[src/rtl/mem_inc.sv]
// Shared definitions for the unified memory block and its arbiter.
// Provides the architectural register type, access-size encoding, the
// mem params bus payload and the valid byte range of the memory.
package mem_inc;

  localparam int unsigned XLEN      = 32;
  localparam int unsigned MEM_BYTES = 64 * 1024 * 1024;

  typedef logic [XLEN-1:0] arch_reg;

  typedef enum logic [1:0] {
    BYTE = 2'b00,
    HALF = 2'b01,
    WORD = 2'b10,
    RSVD = 2'b11
  } access_size_t;

  typedef struct packed {
    logic         read_write;       // 1 = read, 0 = write
    access_size_t access_size;
    logic         unsigned_access;  // 1 = zero-extend loads
  } mem_params_t;

  // Instruction fetch is always an unsigned word read.
  localparam mem_params_t FETCH_PARAMS = '{read_write: 1'b1, access_size: WORD, unsigned_access: 1'b1};
  // Harmless read presented whenever nothing legal is granted.
  localparam mem_params_t IDLE_PARAMS  = '{read_write: 1'b1, access_size: WORD, unsigned_access: 1'b1};

  // Number of bytes touched by an access; RSVD is rejected elsewhere.
  function automatic logic [2:0] access_bytes(input access_size_t size);
    case (size)
      BYTE:    access_bytes = 3'd1;
      HALF:    access_bytes = 3'd2;
      default: access_bytes = 3'd4;
    endcase
  endfunction

endpackage

[src/rtl/mem_align_check.sv]
// Combinational legality check for one memory access.
// Ports: address (byte address), access_size (BYTE/HALF/WORD/RSVD),
//        err (misaligned, reserved size or beyond the memory range).
module mem_align_check
  import mem_inc::*;
#(
  parameter int unsigned MEM_BYTES = mem_inc::MEM_BYTES
) (
  input  arch_reg      address,
  input  access_size_t access_size,
  output logic         err
);

  // One extra bit so address + size cannot wrap around 2^32.
  localparam int unsigned EXT_W = XLEN + 1;

  logic             misaligned;
  logic             reserved;
  logic             out_of_range;
  logic [EXT_W-1:0] end_addr;

  always_comb begin
    misaligned = 1'b0;
    reserved   = 1'b0;
    case (access_size)
      BYTE:    misaligned = 1'b0;
      HALF:    misaligned = address[0];
      WORD:    misaligned = |address[1:0];
      default: reserved   = 1'b1;
    endcase
    end_addr     = EXT_W'(address) + EXT_W'(access_bytes(access_size));
    out_of_range = end_addr > EXT_W'(MEM_BYTES);
    err          = misaligned | reserved | out_of_range;
  end

endmodule

[src/rtl/mem_arbiter.sv]
// Shares the unified mem block between instruction fetch and the LSU.
// Ports:
//   clock, reset                 - clock, synchronous active-high reset
//   if_req_*/if_rsp_*            - fetch request handshake and response pulse
//   d_req_*/d_rsp_*              - load/store request handshake and response
//   mem_address/data_in/params   - drive to mem, mem_data_out read back
// Data has priority; fetch is forced after STARVE_LIMIT consecutive data
// wins while it waited. Illegal accesses never reach mem as writes.
module mem_arbiter
  import mem_inc::*;
#(
  parameter int unsigned STARVE_LIMIT = 4,
  parameter int unsigned MEM_BYTES    = mem_inc::MEM_BYTES
) (
  input  logic        clock,
  input  logic        reset,
  input  logic        if_req_valid,
  output logic        if_req_ready,
  input  arch_reg     if_addr,
  output logic        if_rsp_valid,
  output arch_reg     if_rsp_data,
  output logic        if_rsp_err,
  input  logic        d_req_valid,
  output logic        d_req_ready,
  input  arch_reg     d_addr,
  input  arch_reg     d_wdata,
  input  mem_params_t d_params,
  output logic        d_rsp_valid,
  output arch_reg     d_rsp_data,
  output logic        d_rsp_err,
  output arch_reg     mem_address,
  output arch_reg     mem_data_in,
  input  arch_reg     mem_data_out,
  output mem_params_t mem_params
);

  localparam int unsigned CNT_W = (STARVE_LIMIT < 1) ? 1 : $clog2(STARVE_LIMIT + 1);

  logic [CNT_W-1:0] starve_cnt;
  logic             starved;
  logic             grant_if;
  logic             grant_d;
  arch_reg          sel_addr;
  access_size_t     sel_size;
  logic             sel_err;

  // Grant selection: depends on request valids and the counter only.
  always_comb begin
    starved  = if_req_valid && (starve_cnt == CNT_W'(STARVE_LIMIT));
    grant_d  = !reset && d_req_valid && !starved;
    grant_if = !reset && if_req_valid && (!d_req_valid || starved);
  end

  assign if_req_ready = grant_if;
  assign d_req_ready  = grant_d;

  // Counts data wins while fetch waits; saturates at the limit.
  always_ff @(posedge clock) begin
    if (reset) begin
      starve_cnt <= '0;
    end else if (!if_req_valid || grant_if) begin
      starve_cnt <= '0;
    end else if (grant_d && (starve_cnt != CNT_W'(STARVE_LIMIT))) begin
      starve_cnt <= starve_cnt + CNT_W'(1);
    end
  end

  // Single legality check on the granted request.
  always_comb begin
    sel_addr = grant_if ? if_addr : d_addr;
    sel_size = grant_if ? WORD : d_params.access_size;
  end

  mem_align_check #(
    .MEM_BYTES (MEM_BYTES)
  ) u_align (
    .address     (sel_addr),
    .access_size (sel_size),
    .err         (sel_err)
  );

  // Memory drive: only a legal granted request reaches mem.
  always_comb begin
    mem_address = '0;
    mem_data_in = '0;
    mem_params  = IDLE_PARAMS;
    if (grant_if && !sel_err) begin
      mem_address = if_addr;
      mem_params  = FETCH_PARAMS;
    end else if (grant_d && !sel_err) begin
      mem_address = d_addr;
      mem_data_in = d_wdata;
      mem_params  = d_params;
    end
  end

  // One-cycle response registers, captured at the edge ending the grant.
  always_ff @(posedge clock) begin
    if (reset) begin
      if_rsp_valid <= 1'b0;
      if_rsp_data  <= '0;
      if_rsp_err   <= 1'b0;
      d_rsp_valid  <= 1'b0;
      d_rsp_data   <= '0;
      d_rsp_err    <= 1'b0;
    end else begin
      if_rsp_valid <= grant_if;
      if_rsp_data  <= (grant_if && !sel_err) ? mem_data_out : '0;
      if_rsp_err   <= grant_if && sel_err;
      d_rsp_valid  <= grant_d;
      d_rsp_data   <= (grant_d && !sel_err && d_params.read_write) ? mem_data_out : '0;
      d_rsp_err    <= grant_d && sel_err;
    end
  end

endmodule
[config.mk]
export PLATFORM = asap7
export DESIGN_NAME = mem_arbiter
export DESIGN_NICKNAME = d
export VERILOG_FILES = /design/src/rtl/mem_inc.sv /design/src/rtl/mem_align_check.sv /design/src/rtl/mem_arbiter.sv
export SDC_FILE = /design/constraint.sdc
export NUM_CORES = 1
export LEC_CHECK = 0
export ABC_AREA = 1
export BUFFER_PORTS_ARGS = -buffer_cell BUFx2_ASAP7_75t_R
export CORE_UTILIZATION = 46
export CORNER = WC
export DETAILED_ROUTE_END_ITERATION = 8
export HOLD_SLACK_MARGIN = 5.0
export PLACE_DENSITY = 0.79
export SLEW_MARGIN = 40
export SYNTH_ARGS = -nofsm -noshare
export SYNTH_HDL_FRONTEND = slang
export SYNTH_SLANG_ARGS = --single-unit
[constraint.sdc]
# times in ps, capacitances in fF
create_clock -name clock -period 1260 [get_ports clock]
set_input_delay 252 -clock clock [delete_from_list [all_inputs] [get_ports clock]]
set_output_delay 252 -clock clock [all_outputs]
set_load 5 [all_outputs]
==> out/metrics.yaml, run 1 <==
outcome:
  status: "finished clean"
setup_path:
  regToRegSetupSlack_ps: 278
  cp_slowest_stage_delay_ps: 51
  cp_max_fo: 17
  worstPathRequired_ps: 1008
  cp_top_family: "simple AND/OR/NAND/NOR gates"
  crit_buf_inv: 6
  cp-end-kind: "output port"
  worstPathArrival_ps: 985
  worstPathCellList: "BUFx2 -> INVx2 -> NOR2x2 -> INVx2 -> NOR2x2 -> BUFx4f -> NAND2x1 -> NAND2x1 -> NAND2x2 -> NOR2x1 -> AND2x2 -> AND2x2 -> NAND2x1 -> XOR2x2 -> OAI21x1 -> NOR2x1 -> NAND3x1 -> OAI21x1 -> BUFx3 -> AND2x6 -> AND3x1 -> BUFx3"
  crit_path_top_delay_cell: "OAI21x1"
  crit_path_frequent_cell: "NAND2x1"
  cp-start-kind: "input port"
  critPathKind: "input port to output port"
sta:
  relSlewSlack_pct: 39.2
  period_minus_slack_ps: 1237
  tns_ps: 0
  fin_crit_sh_pct: 98.2
  hold_viol: 0
  report.final.setup_viol: 0
  slew_violations: 0
  clock_skew_ps: 5.67
  fmax_ghz: 0.808
  worst_pin_slew_ps: 195
  timing.hold.ws_ps: 110
logic_synthesis:
  ys_seq_area_share_pct: 23.1
  syn_area_um2: 89.8
  synth_xor_area_share_pct: 2.68
  synth_top_area_share_pct: 23.1
  synth_compound_area_share_pct: 13.3
  yosysUniqueCellTypes: 30
  async_flop_share_pct: 0
  yosys.area.top_type: "DFFHQNx1"
  synth_seq_cells: 71
  ys_warn_count: 1
  netlist_instances: 793
  syn_avg_cell_area_um2: 0.113
  yosys.area_share.simple_pct: 47.5
  synth_comb_area_leader: "simple AND/OR/NAND/NOR gates"
  synthAdderAreaFrac_pct: 0
  synth_flop_cell: "DFFHQNx1"
  yosys-top-cells-area: "DFFHQNx1, NAND3x1, INVx1, NAND2x1, OAI21x1"
global_routing:
  grt_start_max_net_pins: 37
  grt.total_usage_pct: 11.0
  grt_pass1_vias: 7110
  gr-total-overflow: 0
  grt_pass1_wl_um: 3630
die:
  rows: 51
  dieWidth_um: 16.0
  start_util_pct: 46.8
  die_area_um2: 255
  ioPinCount: 274
  die_h_um: 16.0
  core_area_um2: 192
route:
  wl_m4_um: 267
  antenna_left: 0
  viasPerCell: 6.25
  wl_per_cell_um: 1.94
  drt_wl_total_um: 2420
  first_pass_iters: 4
  top_layer_used: "M5"
  wl_m3_um: 1150
  drc: 0
  m2Wirelength_um: 868
  drt_iter0_drc: 98
  vias: 7773
layout:
  layout.nets: 1273
  antennaDiodeCount: 0
  syn2layout_area_growth_pct: 35.0
  drive_gt1_share_pct: 42.0
run:
  cap_viol_max_count: 0
placed_design:
  dpl.hpwl_um: 2070
  io_buffers: 267
  gp_congestion: 0.622
clocking:
  cts_buffer_depth: 2
  cts.clk_slew.worst_paths_ps: 36
  numCtsBuffers: 9
  ctsHtreeMaxLevel: 3
  ctsHoldBuffers: 0
  cts_root_buf: "BUFx4"
  clock_latency_ps: 91
  tritoncts: "built"
  cts_sinks: 71
min_path:
  hp-class: "flip-flop to flip-flop"
power:
  ir_drop_mv: 0.608
  p_leak_nw: 1570
  p_per_area_nw_per_um2: 1110
  power.total_w: 0.000135
[layout by cell type, fill, tap and decap left out, drive strengths merged, types with 4 or more instances in the layout]
cell type	instances
DFFHQN	71
TIELO	6
OAI21	67
AND2	22
NOR2	90
AOI22	6
OR2	6
NOR3	45
NAND2	93
AND4	4
AND3	42
AOI21	17
AO21	9
NAND3	64
INV	196
BUF	379
XOR2	13
OR3	6
[per-stage QoR]
step	utilization [%]	setup WS [ps]	cells	area [µm²]
2_1_floorplan	-	0.0498	798	90.0
3_3_place_gp	60.4	-2.78	1210	116
3_5_place_dp	60.4	-21.7	1210	116
4_1_cts	61.5	-2.19	1226	118
5_1_grt	63.2	-0.969	1244	121
6_report	63.2	22.6	1244	121
[flip-flops by register name, summed over array words and instances, names as in the netlist]
| register | flops |
|---|---|
| if_rsp_data | 32 |
| starve_cnt | 3 |
| if_rsp_valid | 1 |
| d_rsp_err | 1 |
| d_rsp_valid | 1 |
| d_rsp_data | 32 |
| if_rsp_err | 1 |
[kinds of logic (layout without fill, tap and decap cells)]
logic type,Yosys count,count (layout)
simple gates,371,372
xor+xnor,15,15
other cells,1,6
flops,71,71
buf+inv,232,575
compound gates,103,103
[area by class of cell]
cell class	instances	area, µm²
inverter	192	8.51
tie	6	0.262
timing repair buffer	367	28.7
multi-input combinational	490	57.9
clock buffer	12	1.63
tap	102	2.97
sequential	71	20.7
clock inverter	4	0.408
fill	1014	70.7
[routing by layer]
layer / GRT usage [%] / vias up
M6: 0 / 0
M4: 3.64 / 159
M5: 3.83 / 0
M1: - / 3103
M3: 21.6 / 543
M2: 24.3 / 3968
M7: 0 / -
[repair_timing]
item	CTS	global route
pin swaps	0	16
endpoints found under the setup margin	60	62
cloned	0	2
setup buffers	0	14
resized for setup	6	45
[worst paths after layout]
kind | endpoint | cells past startpoint | from
min reg2reg | starve_cnt[0] | 1 | starve_cnt[0]
max | mem_data_in[14] | 22 | if_req_valid
max reg2reg | if_rsp_data[0] | 23 | starve_cnt[0]
min | starve_cnt[0] | 1 | starve_cnt[0]
[power breakdown]
part / internal (W) / switching (W) / total, W
logic: 0.0000159 / 0.0000242 / 0.0000415
clock network: 0.0000211 / 0.0000195 / 0.0000406
registers: 0.0000524 / 0.000000104 / 0.0000527
[cell usage after synthesis, types with 9 or more instances]
| cell type | count |
|---|---|
| XOR2x2 | 13 |
| AND2x2 | 20 |
| OAI21x1 | 67 |
| INVx1 | 192 |
| NAND3x1 | 63 |
| AO21x1 | 9 |
| DFFHQNx1 | 71 |
| BUFx2 | 25 |
| AOI21x1 | 17 |
| NAND2x1 | 92 |
| BUFx3 | 11 |
| NOR2x2 | 31 |
| AND3x1 | 42 |
| NOR3x1 | 44 |
| NOR2x1 | 59 |
No activity file was read; power rests on OpenSTA's default activity.
==> run 2, diff against run 1 <==
--- a/config.mk
+++ b/config.mk
@@ -11,7 +11,8 @@
 export CORNER = WC
 export DETAILED_ROUTE_END_ITERATION = 8
 export HOLD_SLACK_MARGIN = 5.0
-export PLACE_DENSITY = 0.79
+export PLACE_DENSITY = 0.75
+export REMOVE_ABC_BUFFERS = 1
 export SLEW_MARGIN = 40
 export SYNTH_ARGS = -nofsm -noshare
 export SYNTH_HDL_FRONTEND = slang
==> run 2 against run 1 <==
  * Maximum frequency is 0.42% lower
  * Flip-flop and latch count did not move
  * Wire length shrank 6.1%
  * Register-to-register slack improved by 16 ps
  * Non-clock buffer count up 6
  * Power down 4.2%
  * Sequential share of layout area fell by 0.53 points
  * Clock skew rose by 0.33 ps
  * Setup slack worse by 5.3 ps
  * Clock-buffer cell count grew 1
==> out/metrics.yaml, run 2 (synthesis results as in run 1) <==
clocking:
  clock_latency_ps: 90
  cts_root_buf: "BUFx4"
  ctsHoldBuffers: 0
  cts_buffer_depth: 2
  tritoncts: "built"
  cts.clk_slew.worst_paths_ps: 31
  numCtsBuffers: 9
  cts_sinks: 71
  ctsHtreeMaxLevel: 3
setup_path:
  cp_max_fo: 18
  crit_path_top_delay_cell: "BUFx10"
  cp-end-kind: "output port"
  cp_slowest_stage_delay_ps: 56
  crit_buf_inv: 7
  critPathKind: "input port to output port"
  cp_top_family: "simple AND/OR/NAND/NOR gates"
  cp-start-kind: "input port"
  worstPathArrival_ps: 991
  worstPathRequired_ps: 1008
  worstPathCellList: "BUFx2 -> INVx2 -> OAI21x1 -> BUFx10 -> BUFx6f -> NAND3x2 -> NAND2x1 -> BUFx3 -> NAND2x2 -> NOR2x1 -> AND2x2 -> AND2x2 -> NAND2x1 -> XOR2x2 -> OAI21x1 -> NOR2x1 -> NAND3x1 -> OAI21x1 -> BUFx3 -> AND2x6 -> AND3x1 -> BUFx3"
die:
  dieWidth_um: 16.0
  die_h_um: 16.0
  start_util_pct: 46.8
  core_area_um2: 192
  die_area_um2: 255
  rows: 51
  ioPinCount: 274
power:
  ir_drop_mv: 0.479
  p_per_area_nw_per_um2: 1030
  p_leak_nw: 1640
sta:
  fin_crit_sh_pct: 98.6
  relSlewSlack_pct: 43.4
  slew_violations: 0
  tns_ps: 0
  clock_skew_ps: 6.00
  hold_viol: 0
  fmax_ghz: 0.805
  worst_pin_slew_ps: 181
  period_minus_slack_ps: 1243
  setup_ws_ps: 17.3
  report.final.setup_viol: 0
global_routing:
  grt.total_usage_pct: 9.96
  grt_pass1_wl_um: 3340
  gr-total-overflow: 0
  grt_start_max_net_pins: 37
  grt_pass1_vias: 7040
route:
  viasPerCell: 6.05
  vias: 7546
  wl_per_cell_um: 1.82
  first_pass_iters: 3
  drt_wl_total_um: 2270
  antenna_left: 0
  drt_iter0_drc: 64
  drc: 0
layout:
  syn2layout_area_growth_pct: 39.3
  fill_cells: 1007
  drive_gt1_share_pct: 43.9
  antennaDiodeCount: 0
  final_cell_mix: "BUFx2, INVx1, NAND2x1, DFFHQNx1, OAI21x1"
  layout.nets: 1279
  instances_no_fill: 1247
  final_common_cell: "BUFx2"
  finish.utilization_pct: 65.2
  reg_top3: "d_rsp_data (32), if_rsp_data (32), starve_cnt (3)"
placed_design:
  pre_cts_slack_ps: -23.3
  gp_congestion: 0.624
  dpl.hpwl_um: 1860
  dpl.cell_count: 1185
  io_buffers: 267
min_path:
  hp-class: "flip-flop to flip-flop"
outcome:
  status: "finished clean"
run:
  cap_viol_max_count: 0
==> run 2: cell count changes in the layout (fill, tap and decap cells not counted), sizes merged <==
cell and change:
BUF +7, INV -4
==> run 2: per-layer routing <==
metal  GRT usage (%)  up-vias  routed length [µm]
M1                 -     3100                   -
M2              21.6     3814                 791
M3              20.2      467                1120
M4              2.65      163                 228
M5              4.02        2                 132
M6                 0        0                   0
M7                 0        -                   0
==> run 2: layout make-up <==
type | count | area (µm²) | share of cell area, %
inverter | 192 | 8.53 | 6.82
tap | 102 | 2.97 | 2.38
clock buffer | 13 | 1.52 | 1.21
multi-input combinational | 490 | 60.1 | 48.1
sequential | 71 | 20.7 | 16.6
tie | 6 | 0.262 | 0.210
timing repair buffer | 373 | 30.9 | 24.7
==> run 2: final timing paths <==
check                    end  depth (start not counted)          start  slack [ps]
min            starve_cnt[0]                          1  starve_cnt[0]         110
max           mem_data_in[3]                         22   if_req_valid          17
min reg2reg    starve_cnt[0]                          1  starve_cnt[0]         110
max reg2reg  if_rsp_data[26]                         25  starve_cnt[0]         295
==> run 2: timing repair <==
action | CTS | global route
pin swaps | 0 | 26
setup buffers | 0 | 41
setup endpoints to repair | 50 | 62
cloned | 0 | 6
resized for setup | 5 | 93
==> run 2: per-stage QoR <==
step                total power [W]  area, µm²  hold WS, ps
finish                     0.000129        125          110
global route               0.000133        125          112
CTS                        0.000124        116          110
detailed placement        0.0000930        114          110
global placement          0.0000928        114          109
floorplan                 0.0000803       86.4          105
==> run 2: power breakdown <==
part / internal [W] / leakage [nW] / switching (W)
logic: 0.0000169 / 1440 / 0.0000251
clock network: 0.0000169 / 26.2 / 0.0000159
registers: 0.0000526 / 179 / 0.000000107
total: 0.0000864 / 1640 / 0.0000411
==> run 3, diff against run 2 <==
--- a/config.mk
+++ b/config.mk
@@ -11,6 +11,7 @@
 export CORNER = WC
 export DETAILED_ROUTE_END_ITERATION = 8
 export HOLD_SLACK_MARGIN = 5.0
+export MAX_ROUTING_LAYER = M5
 export PLACE_DENSITY = 0.75
 export REMOVE_ABC_BUFFERS = 1
 export SLEW_MARGIN = 40
==> run 3 against run 2 <==
  * First-iteration DRC count increased by 31%
  * Clock-buffer cell count unchanged
  * Combinational power decreased by 4.6%
  * Cell count decreased by 1.3%
  * Clock power decreased by 11%
  * Hold slack got worse by 0.71 ps
  * Non-clock buffer count decreased by 17
  * Sequential power about the same
  * Via count decreased by 0.53%
==> out/metrics.yaml, run 3 (synthesis results as in run 1) <==
min_path:
  hold_depth: 1
  hp-class: "flip-flop to flip-flop"
sta:
  clock_skew_ps: 6.80
  fmax_ghz: 0.813
  setup_ws_ps: 30.4
  slew_violations: 0
  worst_pin_slew_ps: 177
  relSlewSlack_pct: 44.7
  period_minus_slack_ps: 1230
  rsz0062_at_grt: "no"
  hold_viol: 0
  fin_crit_sh_pct: 97.6
  report.final.setup_viol: 0
route:
  drc: 0
  m2Wirelength_um: 847
  wl_m3_um: 1100
  viasPerCell: 6.10
  drt_iter0_drc: 84
  vias: 7506
  drt_wl_total_um: 2270
  wl_per_cell_um: 1.84
  wl_m4_um: 171
  antenna_left: 0
  first_pass_iters: 3
setup_path:
  path_depth: 22
  regToRegSetupSlack_ps: 250
  critPathLaunch: "if_req_valid"
  cp-start-kind: "input port"
  cp-endpoint: "mem_address[14]"
  crit_buf_inv: 7
  reg2regPathDepth: 20
  worstPathArrival_ps: 978
  r2r-start: "starve_cnt[0]"
  cp_max_fo: 13
  cp_slowest_stage_delay_ps: 55
  rr_endpoint: "if_rsp_data[20]"
  cp_top_family: "simple AND/OR/NAND/NOR gates"
  critPathKind: "input port to output port"
  cp-end-kind: "output port"
  crit_path_top_delay_cell: "BUFx3"
  worstPathRequired_ps: 1008
  worstPathCellList: "BUFx2 -> INVx2 -> NOR2x2 -> BUFx6f -> NAND3x1 -> NAND2x1 -> BUFx2 -> NAND3x1 -> NOR2x1 -> NAND2x1 -> NOR2x1 -> NAND2x1 -> XOR2x2 -> OAI21x1 -> NOR2x1 -> NAND3x1 -> OAI21x1 -> BUFx6f -> NAND3x2 -> BUFx3 -> OAI21x1 -> BUFx2"
global_routing:
  grt.total_usage_pct: 13.0
  grtUsagem4_pct: 1.86
  gr-total-overflow: 0
  grt_pass1_vias: 6986
  use_m2_pct: 22.3
  busiest_layer: "M2"
  grt_start_max_net_pins: 36
  grt_pass1_wl_um: 3350
  use_m3_pct: 19.8
layout:
  seqCellArea_um2: 20.7
  antennaDiodeCount: 0
  instances_no_fill: 1231
  multi_input_area_um2: 58.6
  finish.utilization_pct: 62.8
  final_cell_mix: "BUFx2, INVx1, NAND2x1, DFFHQNx1, OAI21x1"
  reg_top3: "d_rsp_data (32), if_rsp_data (32), starve_cnt (3)"
  layout.nets: 1262
  fill_cells: 1062
  drive_gt1_share_pct: 41.8
  final_common_cell: "BUFx2"
  syn2layout_area_growth_pct: 34.1
die:
  dieWidth_um: 16.0
  start_util_pct: 46.8
  core_area_um2: 192
  die_h_um: 16.0
  rows: 51
  die_area_um2: 255
  ioPinCount: 274
clocking:
  numCtsBuffers: 9
  tritoncts: "built"
  cts_root_buf: "BUFx4"
  ctsHtreeMaxLevel: 3
  ctsHoldBuffers: 0
  cts.clk_slew.worst_paths_ps: 33
  cts_sinks: 71
  cts_buffer_depth: 2
  clock_latency_ps: 89
placed_design:
  io_buffers: 267
  pre_cts_slack_ps: -1.63
  dpl.hpwl_um: 1880
  gp_congestion: 0.675
  dpl.cell_count: 1180
power:
  power.total_w: 0.000124
  p_per_area_nw_per_um2: 1030
  ir_drop_mv: 0.459
  p_leak_nw: 1540
outcome:
  status: "finished clean"
run:
  cap_viol_max_count: 0
-- run 3: changes by cell type in the layout (fill, tap and decap cells not counted), moves of 10 or more --
cell,delta
BUFx2,+18
BUFx3,-18
BUFx6f,-17
NAND3x1,+10
NAND3x2,-10
-- run 3: cell type report --
class	count	share of cell area [%]
clock inverters	1	0.0605
flip-flops and latches	71	17.2
tie cells	6	0.218
repair buffers	356	23.3
clock buffers	13	1.04
inverters	192	7.06
multi-input cells	490	48.6
well taps	102	2.47
-- run 3: worst min path at each step --
stage,from,end,slack (ps)
2_1_floorplan,starve_cnt[0],starve_cnt[0],105
3_3_place_gp,starve_cnt[0],starve_cnt[0],109
3_5_place_dp,starve_cnt[0],starve_cnt[0],109
4_1_cts,starve_cnt[0],starve_cnt[0],110
5_1_grt,starve_cnt[0],starve_cnt[0],112
6_report,starve_cnt[0],starve_cnt[0],109
-- run 3: where the power goes --
group	internal [W]	switching [W]	leakage, nW	total (W)
Sequential	0.0000526	0.000000102	179	0.0000529
Clock	0.0000132	0.0000160	20.6	0.0000293
Combinational	0.0000159	0.0000243	1340	0.0000415
-- run 3: per-stage QoR --
| step | cell area [µm²] | hold slack (ps) | setup TNS [ps] |
|---|---|---|---|
| CTS | 115 | 110 | 0 |
| finish | 120 | 109 | 0 |
| detailed placement | 114 | 109 | -1.63 |
| global placement | 114 | 109 | 0 |
| floorplan | 86.4 | 105 | -100673 |
| global route | 120 | 112 | 0 |
-- run 3: layer usage --
layer | share of wire (%) | vias up
M5 | 6.6 | 0
M1 | - | 3076
M7 | 0 | -
M2 | 37 | 3814
M6 | 0 | 0
M3 | 48 | 455
M4 | 7.5 | 161
-- run 3: timing repair --
item / CTS / global route
gates cloned: 0 / 3
endpoints found under the setup margin: 1 / 62
gates resized for setup: 1 / 39
setup buffers: 0 / 32
pin swaps: 0 / 19
